`src/rtl/hazard_ctrl_pkg.sv`:
```
// Shared types for the hazard controller: flush FSM state encoding and the
// layout of one shadow-pipeline slot (EX, MEM or WB).
package hazard_ctrl_pkg;

   localparam int REG_IDX_W = 5;

   typedef enum logic [0:0] {
      HAZ_STATE_IDLE  = 1'b0,
      HAZ_STATE_FLUSH = 1'b1
   } haz_state_e;

   typedef struct packed {
      logic                 valid;
      logic                 dest_en;
      logic                 is_load;
      logic [REG_IDX_W-1:0] dest_reg;
   } slot_t;

   localparam slot_t SLOT_BUBBLE = '0;

endpackage

```
`src/rtl/hazard_match.sv`:
```
// Compares one in-flight slot against the source operands of the ID instruction.
// Writes to register 0 never count as producers.
module hazard_match
   import hazard_ctrl_pkg::*;
(
   input  logic                 slot_valid,
   input  logic                 slot_dest_en,
   input  logic [REG_IDX_W-1:0] slot_dest_reg,
   input  logic [REG_IDX_W-1:0] rs1,
   input  logic                 rs1_used,
   input  logic [REG_IDX_W-1:0] rs2,
   input  logic                 rs2_used,
   output logic                 match
);

   logic producer;

   always_comb begin
      producer = slot_valid & slot_dest_en & (slot_dest_reg != '0);
      match    = producer & ((rs1_used & (rs1 == slot_dest_reg)) |
                             (rs2_used & (rs2 == slot_dest_reg)));
   end

endmodule

```
`src/rtl/hazard_ctrl.sv`:
```
// Pipeline sequencing controller: RAW stall detection against a 3-slot shadow
// of EX/MEM/WB, a redirect flush FSM, and stall/flush event counters.
module hazard_ctrl
   import hazard_ctrl_pkg::*;
#(
   parameter int FWD_EN       = 0,
   parameter int RF_BYPASS    = 0,
   parameter int FLUSH_CYCLES = 1,
   parameter int CNT_W        = 32
) (
   input  logic                 clk,
   input  logic                 clr,
   input  logic                 i_id_valid,
   input  logic [REG_IDX_W-1:0] i_id_rs1,
   input  logic                 i_id_rs1_used,
   input  logic [REG_IDX_W-1:0] i_id_rs2,
   input  logic                 i_id_rs2_used,
   input  logic                 i_id_dest_en,
   input  logic [REG_IDX_W-1:0] i_id_dest_reg,
   input  logic                 i_id_is_load,
   input  logic                 i_ex_redirect,
   output logic                 o_stall,
   output logic                 o_flush,
   output logic                 o_bubble_ex,
   output logic [CNT_W-1:0]     o_stall_cnt,
   output logic [CNT_W-1:0]     o_flush_cnt
);

   // Remaining extra flush cycles after the redirect cycle itself.
   localparam logic [1:0] FLUSH_RELOAD = (FLUSH_CYCLES > 1) ? 2'(FLUSH_CYCLES - 2) : 2'd0;

   slot_t      slots [3];
   logic [2:0] slot_match;
   haz_state_e state;
   haz_state_e state_next;
   logic [1:0] cnt;
   logic [1:0] cnt_next;
   logic       hazard;
   logic       issue;
   slot_t      issue_slot;

   // Index 0 is EX, 1 is MEM, 2 is WB.
   for (genvar i = 0; i < 3; i++) begin : g_match
      hazard_match u_match (
         .slot_valid    (slots[i].valid),
         .slot_dest_en  (slots[i].dest_en),
         .slot_dest_reg (slots[i].dest_reg),
         .rs1           (i_id_rs1),
         .rs1_used      (i_id_rs1_used),
         .rs2           (i_id_rs2),
         .rs2_used      (i_id_rs2_used),
         .match         (slot_match[i])
      );
   end

   // With forwarding only a load still in EX cannot supply its result in time.
   always_comb begin
      hazard = 1'b0;
      if (FWD_EN != 0) begin
         hazard = slot_match[0] & slots[0].is_load;
      end else if (RF_BYPASS != 0) begin
         hazard = slot_match[0] | slot_match[1];
      end else begin
         hazard = |slot_match;
      end
   end

   always_comb begin
      state_next = state;
      cnt_next   = cnt;
      o_flush    = 1'b0;
      case (state)
         HAZ_STATE_IDLE: begin
            o_flush = i_ex_redirect;
            if (i_ex_redirect && (FLUSH_CYCLES > 1)) begin
               state_next = HAZ_STATE_FLUSH;
               cnt_next   = FLUSH_RELOAD;
            end
         end
         HAZ_STATE_FLUSH: begin
            o_flush = 1'b1;
            if (i_ex_redirect) begin
               cnt_next = FLUSH_RELOAD;
            end else if (cnt == 2'd0) begin
               state_next = HAZ_STATE_IDLE;
            end else begin
               cnt_next = cnt - 2'd1;
            end
         end
         default: state_next = HAZ_STATE_IDLE;
      endcase

      if (clr) begin
         o_flush = 1'b0;
      end

      // A flushed instruction is on the wrong path, so flush wins over stall.
      o_stall     = i_id_valid & hazard & ~o_flush & ~clr;
      o_bubble_ex = o_stall | o_flush | clr;
      issue       = i_id_valid & ~o_stall & ~o_flush;

      issue_slot = SLOT_BUBBLE;
      if (issue) begin
         issue_slot.valid    = 1'b1;
         issue_slot.dest_en  = i_id_dest_en;
         issue_slot.is_load  = i_id_is_load;
         issue_slot.dest_reg = i_id_dest_reg;
      end
   end

   always_ff @(posedge clk) begin
      if (clr) begin
         state <= HAZ_STATE_IDLE;
         cnt   <= 2'd0;
      end else begin
         state <= state_next;
         cnt   <= cnt_next;
      end
   end

   // The shadow pipeline advances every cycle; stalls drain it one bubble at a time.
   always_ff @(posedge clk) begin
      if (clr) begin
         slots <= '{default: SLOT_BUBBLE};
      end else begin
         slots[2] <= slots[1];
         slots[1] <= slots[0];
         slots[0] <= issue_slot;
      end
   end

   always_ff @(posedge clk) begin
      if (clr) begin
         o_stall_cnt <= '0;
         o_flush_cnt <= '0;
      end else begin
         if (o_stall) begin
            o_stall_cnt <= o_stall_cnt + CNT_W'(1);
         end
         if (i_ex_redirect) begin
            o_flush_cnt <= o_flush_cnt + CNT_W'(1);
         end
      end
   end

endmodule

```
`config.mk`:
```
export PLATFORM = asap7
export DESIGN_NAME = hazard_ctrl
export DESIGN_NICKNAME = d
export VERILOG_FILES = /design/src/rtl/hazard_ctrl_pkg.sv /design/src/rtl/hazard_match.sv /design/src/rtl/hazard_ctrl.sv
export SDC_FILE = /design/constraint.sdc
export NUM_CORES = 1
export LEC_CHECK = 0
export BUFFER_PORTS_ARGS = -buffer_cell BUFx4_ASAP7_75t_R
export CAP_MARGIN = 40
export CORE_MARGIN = 1
export CORE_UTILIZATION = 51
export CORNER = TC
export CTS_CLUSTER_SIZE = 10
export DETAILED_ROUTE_END_ITERATION = 8
export PLACE_DENSITY = 0.83
export SLEW_MARGIN = 20
export SYNTH_ARGS = -nofsm -noshare
export SYNTH_HDL_FRONTEND = slang
export SYNTH_SLANG_ARGS = --single-unit
```
`constraint.sdc`:
```
# times in ps, capacitances in fF
create_clock -name clk -period 370 [get_ports clk]
set_input_delay 74 -clock clk [delete_from_list [all_inputs] [get_ports clk]]
set_output_delay 74 -clock clk [all_outputs]
set_load 5 [all_outputs]
```
==> results of run 1 <==
==> kinds of logic (layout without fill, tap and decap cells) <==
kind of cell	Yosys count	in the layout
AO/OA/AOI/OAI	66	66
XOR/XNOR	41	41
buffers and inverters	103	255
flip-flops	88	88
AND/OR/NAND/NOR	213	214
==> worst max-delay path by stage <==
stage                                    to  slack (ps)  cells after the start
5_1_grt                         o_bubble_ex         -62                      8
3_5_place_dp                    o_bubble_ex         -26                      9
6_report                        o_bubble_ex         -51                      8
4_1_cts                         o_bubble_ex         -52                      9
3_3_place_gp                    o_bubble_ex         -24                     10
2_1_floorplan  o_stall_cnt[24]$_SDFFE_PP0P_         -24                      9
==> where the power goes <==
part | internal, mW | switching (mW)
clock network | 0.144 | 0.103
logic | 0.0211 | 0.0185
registers | 0.282 | 0.00223
==> per-layer routing <==
| layer | GRT usage | routed length [µm] | up-vias |
|---|---|---|---|
| M4 | 0.0262 | 91 | 68 |
| M2 | 0.190 | 502 | 2616 |
| M3 | 0.193 | 675 | 234 |
| M7 | 0 | 0 | - |
| M5 | 0.0406 | 62 | 0 |
| M6 | 0 | 0 | 0 |
| M1 | - | - | 2025 |
==> registers in the layout, indices dropped and copies added (netlist names) <==
name	cells
slots	21
state	1
o_flush_cnt	32
cnt	2
o_stall_cnt	32
==> worst max-delay path, delay by kind of cell, from the launching register on <==
kind | cells | cell delay [ps]
and+or+nand+nor | 4 | 131
DFF | 1 | 65
xor gates and xnor gates | 1 | 40
buffers and inverters | 2 | 28
AOI/OAI and AO/OA | 1 | 15
==> synth_stat cells (2+ instances only) <==
cell and instances:
INVx1 80, XOR2x2 16, BUFx2 21, AO21x1 12, AND2x2 22, AND5x1 5
AOI22x1 3, OA21x2 13, NAND2x1 17, OR5x1 17, BUFx6f 2, OAI21x1 18
NAND3x1 2, AO32x1 2, OA211x2 5, OR3x1 38, AOI211x1 3, AND3x1 33
AOI21x1 4, OR2x2 15, DFFHQNx1 88, NOR3x1 6, XNOR2x2 25, OA22x2 2
AND4x1 5, NOR2x1 28, OR4x1 23
==> timing repair <==
action	4_1_cts	5_1_grt
gates cloned	0	1
resized for setup	6	1
setup buffers	7	6
setup endpoints to repair	2	10
pin swaps	11	12
==> layout by cell type, fill, tap and decap left out, drive strengths merged <==
master / synthesis / routed
AND2: 22 / 22
AND3: 33 / 33
AND4: 5 / 5
AND5: 5 / 5
AO21: 12 / 12
AO22: 1 / 1
AO31: 1 / 1
AO32: 2 / 2
AOI21: 4 / 4
AOI211: 3 / 3
AOI22: 3 / 3
AOI221: 1 / 1
BUF: 23 / 173
DFFHQN: 88 / 88
INV: 80 / 82
NAND2: 17 / 17
NAND3: 2 / 2
NOR2: 28 / 28
NOR3: 6 / 6
OA21: 13 / 13
OA211: 5 / 5
OA22: 2 / 2
OA222: 1 / 1
OAI21: 18 / 18
OR2: 15 / 15
OR3: 39 / 40
OR4: 24 / 24
OR5: 17 / 17
XNOR2: 25 / 25
XOR2: 16 / 16
==> stage by stage <==
stage	utilization	instance area, µm²
2_1_floorplan	-	65.7
3_3_place_gp	0.645	80.6
3_5_place_dp	0.645	80.6
4_1_cts	0.676	84.4
5_1_grt	0.680	84.9
6_report	0.680	84.9
==> cell type report <==
type	instances	area, µm²
clock inverter	2	0.204
clock buffer	14	2.55
tap	82	2.39
inverter	80	3.53
multi-input combinational	321	35.1
timing repair buffer	159	15.5
fill	614	40.0
sequential	88	25.7
==> flow_summary.toml, run 1 <==
[floorplan]
fp.dieH_um = 13.3
fp.dieW_um = 13.3
start_util = 0.525
core_um2 = 125
die_area_um2 = 178
rows = 41
boundaryPins = 90

[cts]
numCtsBuffers = 9
htreeDepth = 3
cts_num_sinks = 88
cts_hold_buf = 0
cts_tree = "built"
path_clk_slew_ps = 27
insertion_delay_ps = 66
cts-root-buf = "BUFx4"
cts_buffer_depth = 2

[sta]
finalSetupViolCount = 2
worst_pin_slew_ps = 104
fin_tns_setup_ps = -80.7
fmax_mhz = 2380
slew_headroom = 0.676
fin_crit_ps = 421
slew_violations = 0
finClkSkew_ps = 4.24
post-route-period-util = 1.14
fin_ws_ps = -50.9
rsz0062_at_grt = "true"
hold_viol_final = 0
hold_ws_ps = 27.9

[worst_setup_path]
reg2reg_slack_ps = 3
reg2reg_from = "slots[8]$_SDFF_PP0_"
crit_type = "flip-flop to output port"
slowest_delay_ps = 65
crit_path_end_kind = "output port"
worstPathArrival_ps = 347
reg2reg_depth = 12
crit_chain = "XOR2x2, AND5x2, AOI22x1, OR5x1, AND3x1, AND4x1, INVx2, BUFx6f"
crit_fanout = 3
start_kind = "flip-flop"
timing.rr.end = "o_stall_cnt[22]$_SDFFE_PP0P_"
crit_path_top_delay_cell = "DFFHQNx1"
critPathLaunch = "slots[19]$_SDFF_PP0_"
worstPathRequired_ps = 296

[power]
ir_drop_mv = 5.24
leakage_nw = 93.0
power.density_nw_per_um2 = 6710
p_total_mw = 0.570

[route]
routedWlPerCell_um = 1.78
drtPass1Iterations = 3
drt-initial-drc-count = 110
drtAntennaViolNets = 0
drc = 0
routed_via_density = 6.63
routed_wl_um = 1330
num_vias = 4943

[synth]
yosys_most_used_dff = "DFFHQNx1"
synth_top_area_frac = 0.391
yosysSeqAreaShare = 0.391
synth_compound_area_frac = 0.118
synth_cells = 511
synth_top_area_cell = "DFFHQNx1"
ys_seq_elements = 88
synthSimpleGateAreaFrac = 0.309
yosys_warnings = 1
yosysUniqueCellTypes = 33
syn_nets = 534
syn_area_um2 = 65.6
synthAdderAreaFrac = 0
synth_comb_area_leader = "simple AND/OR/NAND/NOR gates"
syn_avg_cell_area_um2 = 0.128
synth.area.top_cells = "DFFHQNx1 (39%), XNOR2x2 (6.1%), INVx1 (5.3%), OR3x1 (5.1%), AND3x1 (4.4%)"
synthArstFlopShare = 0
synth_xor_area_frac = 0.100

[worst_hold_path]
min_path_cells = 2
min_to = "slots[20]$_SDFF_PP0_"
worstHoldStart = "i_id_dest_reg[4]"
hp-class = "primary input to flip-flop"

[grt]
grt_max_degree = 56
grtUsageTotal = 0.0921
grt_overflow = 0
grt_pass1_wl_um = 2140
grt_pass1_vias = 4847

[finish]
drive_gt1_frac = 0.425
syn_to_final_growth_pct = 29.4
instances_no_fill = 746
diodes = 0
nNetsFinal = 682

[status]
violations = "negative setup slack"
status = "finished with violations"

[run]
cap_violations = 0

[place]
place_hpwl_um = 1010
gp_congestion = 0.538
port_buffers = 88
place_ws_ps = -25.7
dp.cells = 717
(Power assumes the default switching activity.)
==> run 2: changes to the inputs <==
--- a/config.mk
+++ b/config.mk
@@ -12,7 +12,10 @@
 export CORNER = TC
 export CTS_CLUSTER_SIZE = 10
 export DETAILED_ROUTE_END_ITERATION = 8
+export GPL_TIMING_DRIVEN = 0
 export PLACE_DENSITY = 0.83
+export REMOVE_ABC_BUFFERS = 1
+export SKIP_CTS_REPAIR_TIMING = 1
 export SLEW_MARGIN = 20
 export SYNTH_ARGS = -nofsm -noshare
 export SYNTH_HDL_FRONTEND = slang
==> run 2 against run 1 <==
The flow still finishes with violations (negative setup slack). Hold slack worse by 2.7 ps. Register-to-register slack got worse by 15 ps. Critical path depth unchanged. Fmax is 3.2% lower. Total power is 9.9% lower. Largest cell class unchanged.
==> flow_summary.toml, run 2 (synthesized netlist as in run 1, its figures left out) <==
[power]
power.density_nw_per_um2 = 6330
p_total_mw = 0.514
ir_drop_mv = 3.60
leakage_nw = 84.8

[sta]
finClkSkew_ps = 5.08
finalSetupViolCount = 6
fin_ws_ps = -64.7
worst_pin_slew_ps = 132
hold_viol_final = 0
fin_crit_ps = 435
slew_headroom = 0.587
fmax_mhz = 2300
post-route-period-util = 1.17
rsz0062_at_grt = "true"
slew_violations = 0

[run]
cap_violations = 0

[route]
drtAntennaViolNets = 0
wl_m3_um = 628
routed_via_density = 6.80
drt-initial-drc-count = 89
routed_wl_um = 1270
routedWlPerCell_um = 1.80
wl_m2_um = 506
num_vias = 4788
route.m4.wl_um = 95
drtPass1Iterations = 4
drc = 0

[floorplan]
fp.dieH_um = 13.3
boundaryPins = 90
start_util = 0.525
rows = 41
fp.dieW_um = 13.3
die_area_um2 = 178
core_um2 = 125

[worst_setup_path]
path_delay_family = "simple AND/OR/NAND/NOR gates"
worstPathRequired_ps = 296
crit_chain = "BUFx4, INVx5, AND4x2, NAND3x1, AND3x4, AND4x1, INVx1, BUFx6f"
crit_type = "primary input to output port"
crit_path_end_kind = "output port"
crit_fanout = 37
start_kind = "primary input"
critPathBufInv = 4
worstPathArrival_ps = 361
crit_path_top_delay_cell = "AND4x2"
slowest_delay_ps = 63

[cts]
path_clk_slew_ps = 30
cts_tree = "built"
cts_buffer_depth = 2
insertion_delay_ps = 66
cts-root-buf = "BUFx4"
cts_num_sinks = 88
htreeDepth = 3
numCtsBuffers = 9

[finish]
layout_commonest_cell = "BUFx4"
final_util = 0.650
nNetsFinal = 640
drive_gt1_frac = 0.399
diodes = 0
reg_top3 = "o_flush_cnt x32, o_stall_cnt x32, slots x21"
syn_to_final_growth_pct = 23.7
layout_common_cells = "BUFx4 (95), DFFHQNx1 (86), INVx1 (79)"

[status]
status = "finished with violations"
violations = "negative setup slack"

[place]
place_hpwl_um = 899
gp_congestion = 0.532
port_buffers = 88

[grt]
grt_overflow = 0
grt_pass1_wl_um = 2000
grt_pass1_vias = 4509
grtUsageTotal = 0.0838
grt_max_degree = 38

[worst_hold_path]
hp-class = "primary input to flip-flop"
-- run 2: metrics by stage --
step / setup slack [ps] / hold WS (ps) / area, µm² / std cells / TNS (ps)
4_1_cts: -213 / 25.0 / 77.7 / 675 / -1469
6_report: -64.7 / 25.2 / 81.2 / 704 / -133
3_3_place_gp: -331 / 53.4 / 75.2 / 658 / -8581
5_1_grt: -73.5 / 20.3 / 81.2 / 704 / -191
2_1_floorplan: -156 / 51.0 / 63.8 / 488 / -2145
3_5_place_dp: -213 / 53.2 / 75.5 / 659 / -3089
-- run 2: path summary, 6_finish.rpt --
check                                            startpoint                      endpoint  slack [ps]  cells past startpoint
worst max-delay path                                    clr                   o_bubble_ex         -65                      8
worst min-delay path                       i_id_dest_reg[4]          slots[20]$_SDFF_PP0_          25                      2
worst max register to register  o_stall_cnt[0]$_SDFFE_PP0P_  o_stall_cnt[31]$_SDFFE_PP0P_         -12                      7
worst min register to register         slots[14]$_SDFF_PP0_           slots[6]$_SDFF_PP0_          53                      1
-- run 2: layout make-up --
cell class,instances,area [µm²]
inverters,80,3.56
multi-input cells,321,35.4
flip-flops and latches,88,25.7
clock buffers,11,1.47
clock inverters,5,0.744
well taps,82,2.39
fillers,618,43.7
repair buffers,117,12.0
-- run 2: metal layers --
metal | global-route usage | part of all wire | up-vias
M4 | 0.0222 | 0.075 | 57
M5 | 0.0281 | 0.031 | 0
M6 | 0 | 0 | 0
M3 | 0.171 | 0.49 | 248
M2 | 0.188 | 0.40 | 2542
M7 | 0 | 0 | -
M1 | - | - | 1941
-- run 2: power breakdown --
| group | leakage, nW | internal (mW) | switching (mW) |
|---|---|---|---|
| logic | 62.8 | 0.0194 | 0.0181 |
| registers | 19.4 | 0.282 | 0.00252 |
| clock network | 2.61 | 0.0849 | 0.107 |
| total | 84.8 | 0.386 | 0.128 |
==> run 3: changes to the inputs <==
--- a/config.mk
+++ b/config.mk
@@ -7,15 +7,16 @@
 export LEC_CHECK = 0
 export BUFFER_PORTS_ARGS = -buffer_cell BUFx4_ASAP7_75t_R
 export CAP_MARGIN = 40
-export CORE_MARGIN = 1
 export CORE_UTILIZATION = 51
 export CORNER = TC
 export CTS_CLUSTER_SIZE = 10
 export DETAILED_ROUTE_END_ITERATION = 8
 export GPL_TIMING_DRIVEN = 0
 export PLACE_DENSITY = 0.83
+export RECOVER_POWER = 50
 export REMOVE_ABC_BUFFERS = 1
 export SKIP_CTS_REPAIR_TIMING = 1
+export SKIP_LAST_GASP = 1
 export SLEW_MARGIN = 20
 export SYNTH_ARGS = -nofsm -noshare
 export SYNTH_HDL_FRONTEND = slang
==> run 3 against run 2 <==
The flow still finishes with violations (negative setup slack). Count of clock-buffer cells in the layout is the same. Clock skew unchanged. Sequential share of layout area about the same. Setup slack is essentially flat. Combinational power barely moved. Routed wire length did not move. Final cell count unchanged. Clock power hardly changed. Via count stayed put. Hold slack unchanged. Critical path type unchanged. Largest power group unchanged.
==> flow_summary.toml, run 3 (synthesized netlist as in run 1, its figures left out) <==
[worst_setup_path]
crit_path_end_kind = "output port"
start_kind = "primary input"
worstPathRequired_ps = 296
crit_fanout = 37
worstPathArrival_ps = 361
crit_type = "primary input to output port"

[power]
leakage_nw = 84.6
power.density_nw_per_um2 = 6330
ir_drop_mv = 3.60

[finish]
fill_cells = 619
nNetsFinal = 640
instances_no_fill = 704
drive_gt1_frac = 0.399
syn_to_final_growth_pct = 23.7
final_area_um2 = 81.2
layout_commonest_cell = "BUFx4"
reg_top3 = "o_flush_cnt x32, o_stall_cnt x32, slots x21"
seq_area_um2 = 25.7
layout_common_cells = "BUFx4 (96), DFFHQNx1 (86), INVx1 (79)"
multi_input_area_um2 = 35.4
diodes = 0

[sta]
slew_headroom = 0.587
fmax_mhz = 2300
finClkSkew_ps = 5.08
hold_viol_final = 0
slew_violations = 0
worst_pin_slew_ps = 132
fin_crit_ps = 435
post-route-period-util = 1.17
finalSetupViolCount = 6
fin_ws_ps = -64.7
rsz0062_at_grt = "true"
fin_tns_setup_ps = -142
hold_ws_ps = 25.2

[place]
dp.cells = 659
place_hpwl_um = 899
post_dp_cell_area_um2 = 75.5
port_buffers = 88
gp_congestion = 0.532

[route]
drtAntennaViolNets = 0
routedWlPerCell_um = 1.80
routed_via_density = 6.80
route.m4.wl_um = 95
wl_m2_um = 506
drt-initial-drc-count = 89
drc = 0
routed_wl_um = 1270
drtPass1Iterations = 4
wl_m3_um = 628
num_vias = 4788

[status]
status = "finished with violations"
violations = "negative setup slack"

[cts]
path_clk_slew_ps = 30
cts_num_sinks = 88
cts_buffer_depth = 2
numCtsBuffers = 9
cts-root-buf = "BUFx4"
htreeDepth = 3
insertion_delay_ps = 66
cts_tree = "built"

[floorplan]
rows = 41
fp.dieW_um = 13.3
die_area_um2 = 178
start_util = 0.525
fp.dieH_um = 13.3
boundaryPins = 90
core_um2 = 125

[worst_hold_path]
hp-class = "primary input to flip-flop"

[run]
cap_violations = 0

[grt]
grtUsageTotal = 0.0838
grt_max_degree = 38
grt_pass1_vias = 4509
grt_overflow = 0
grt_pass1_wl_um = 2000
run 3: changes by cell type in the layout (fill, tap and decap cells not counted):
cell	before	now
BUFx4	95	96
BUFx6f	4	3
run 3: layout make-up:
type	count	area share
Tap cell	82	0.0295
Clock buffer	11	0.0181
Multi-Input combinational cell	321	0.436
Sequential cell	88	0.317
Clock inverter	5	0.00916
Timing Repair Buffer	117	0.147
Inverter	80	0.0438
run 3: power breakdown:
| group | internal [mW] | switching (mW) |
|---|---|---|
| Sequential | 0.282 | 0.00251 |
| Combinational | 0.0194 | 0.0181 |
| Clock | 0.0849 | 0.107 |
| Total | 0.386 | 0.128 |
run 3: metrics by stage:
step / util / power [mW] / worst slack [ps]
finish: 0.650 / 0.514 / -64.7
global route: 0.650 / 0.526 / -73.5
CTS: 0.622 / 0.514 / -213
detailed placement: 0.604 / 0.331 / -213
global placement: 0.602 / 0.330 / -331
floorplan: - / 0.315 / -156
run 3: worst paths after layout:
check,startpoint,end,slack (ps),depth (start not counted)
min reg2reg,slots[14]$_SDFF_PP0_,slots[6]$_SDFF_PP0_,53,1
max reg2reg,o_stall_cnt[0]$_SDFFE_PP0P_,o_stall_cnt[31]$_SDFFE_PP0P_,-12,7
min,i_id_dest_reg[4],slots[20]$_SDFF_PP0_,25,2
max,clr,o_bubble_ex,-65,8
run 3: routing by layer:
metal | GRT usage | share of wire | vias up
M3 | 0.171 | 0.49 | 248
M1 | - | - | 1941
M2 | 0.188 | 0.40 | 2542
M4 | 0.0222 | 0.075 | 57
M5 | 0.0281 | 0.031 | 0
M7 | 0 | 0 | -
M6 | 0 | 0 | 0
run 3: worst max-delay path: stages:
cell and delay (ps):
BUFx4 45, INVx5 50, AND4x2 63, NAND3x1 15, AND3x4 32, AND4x1 18
INVx1 12, BUFx6f 20
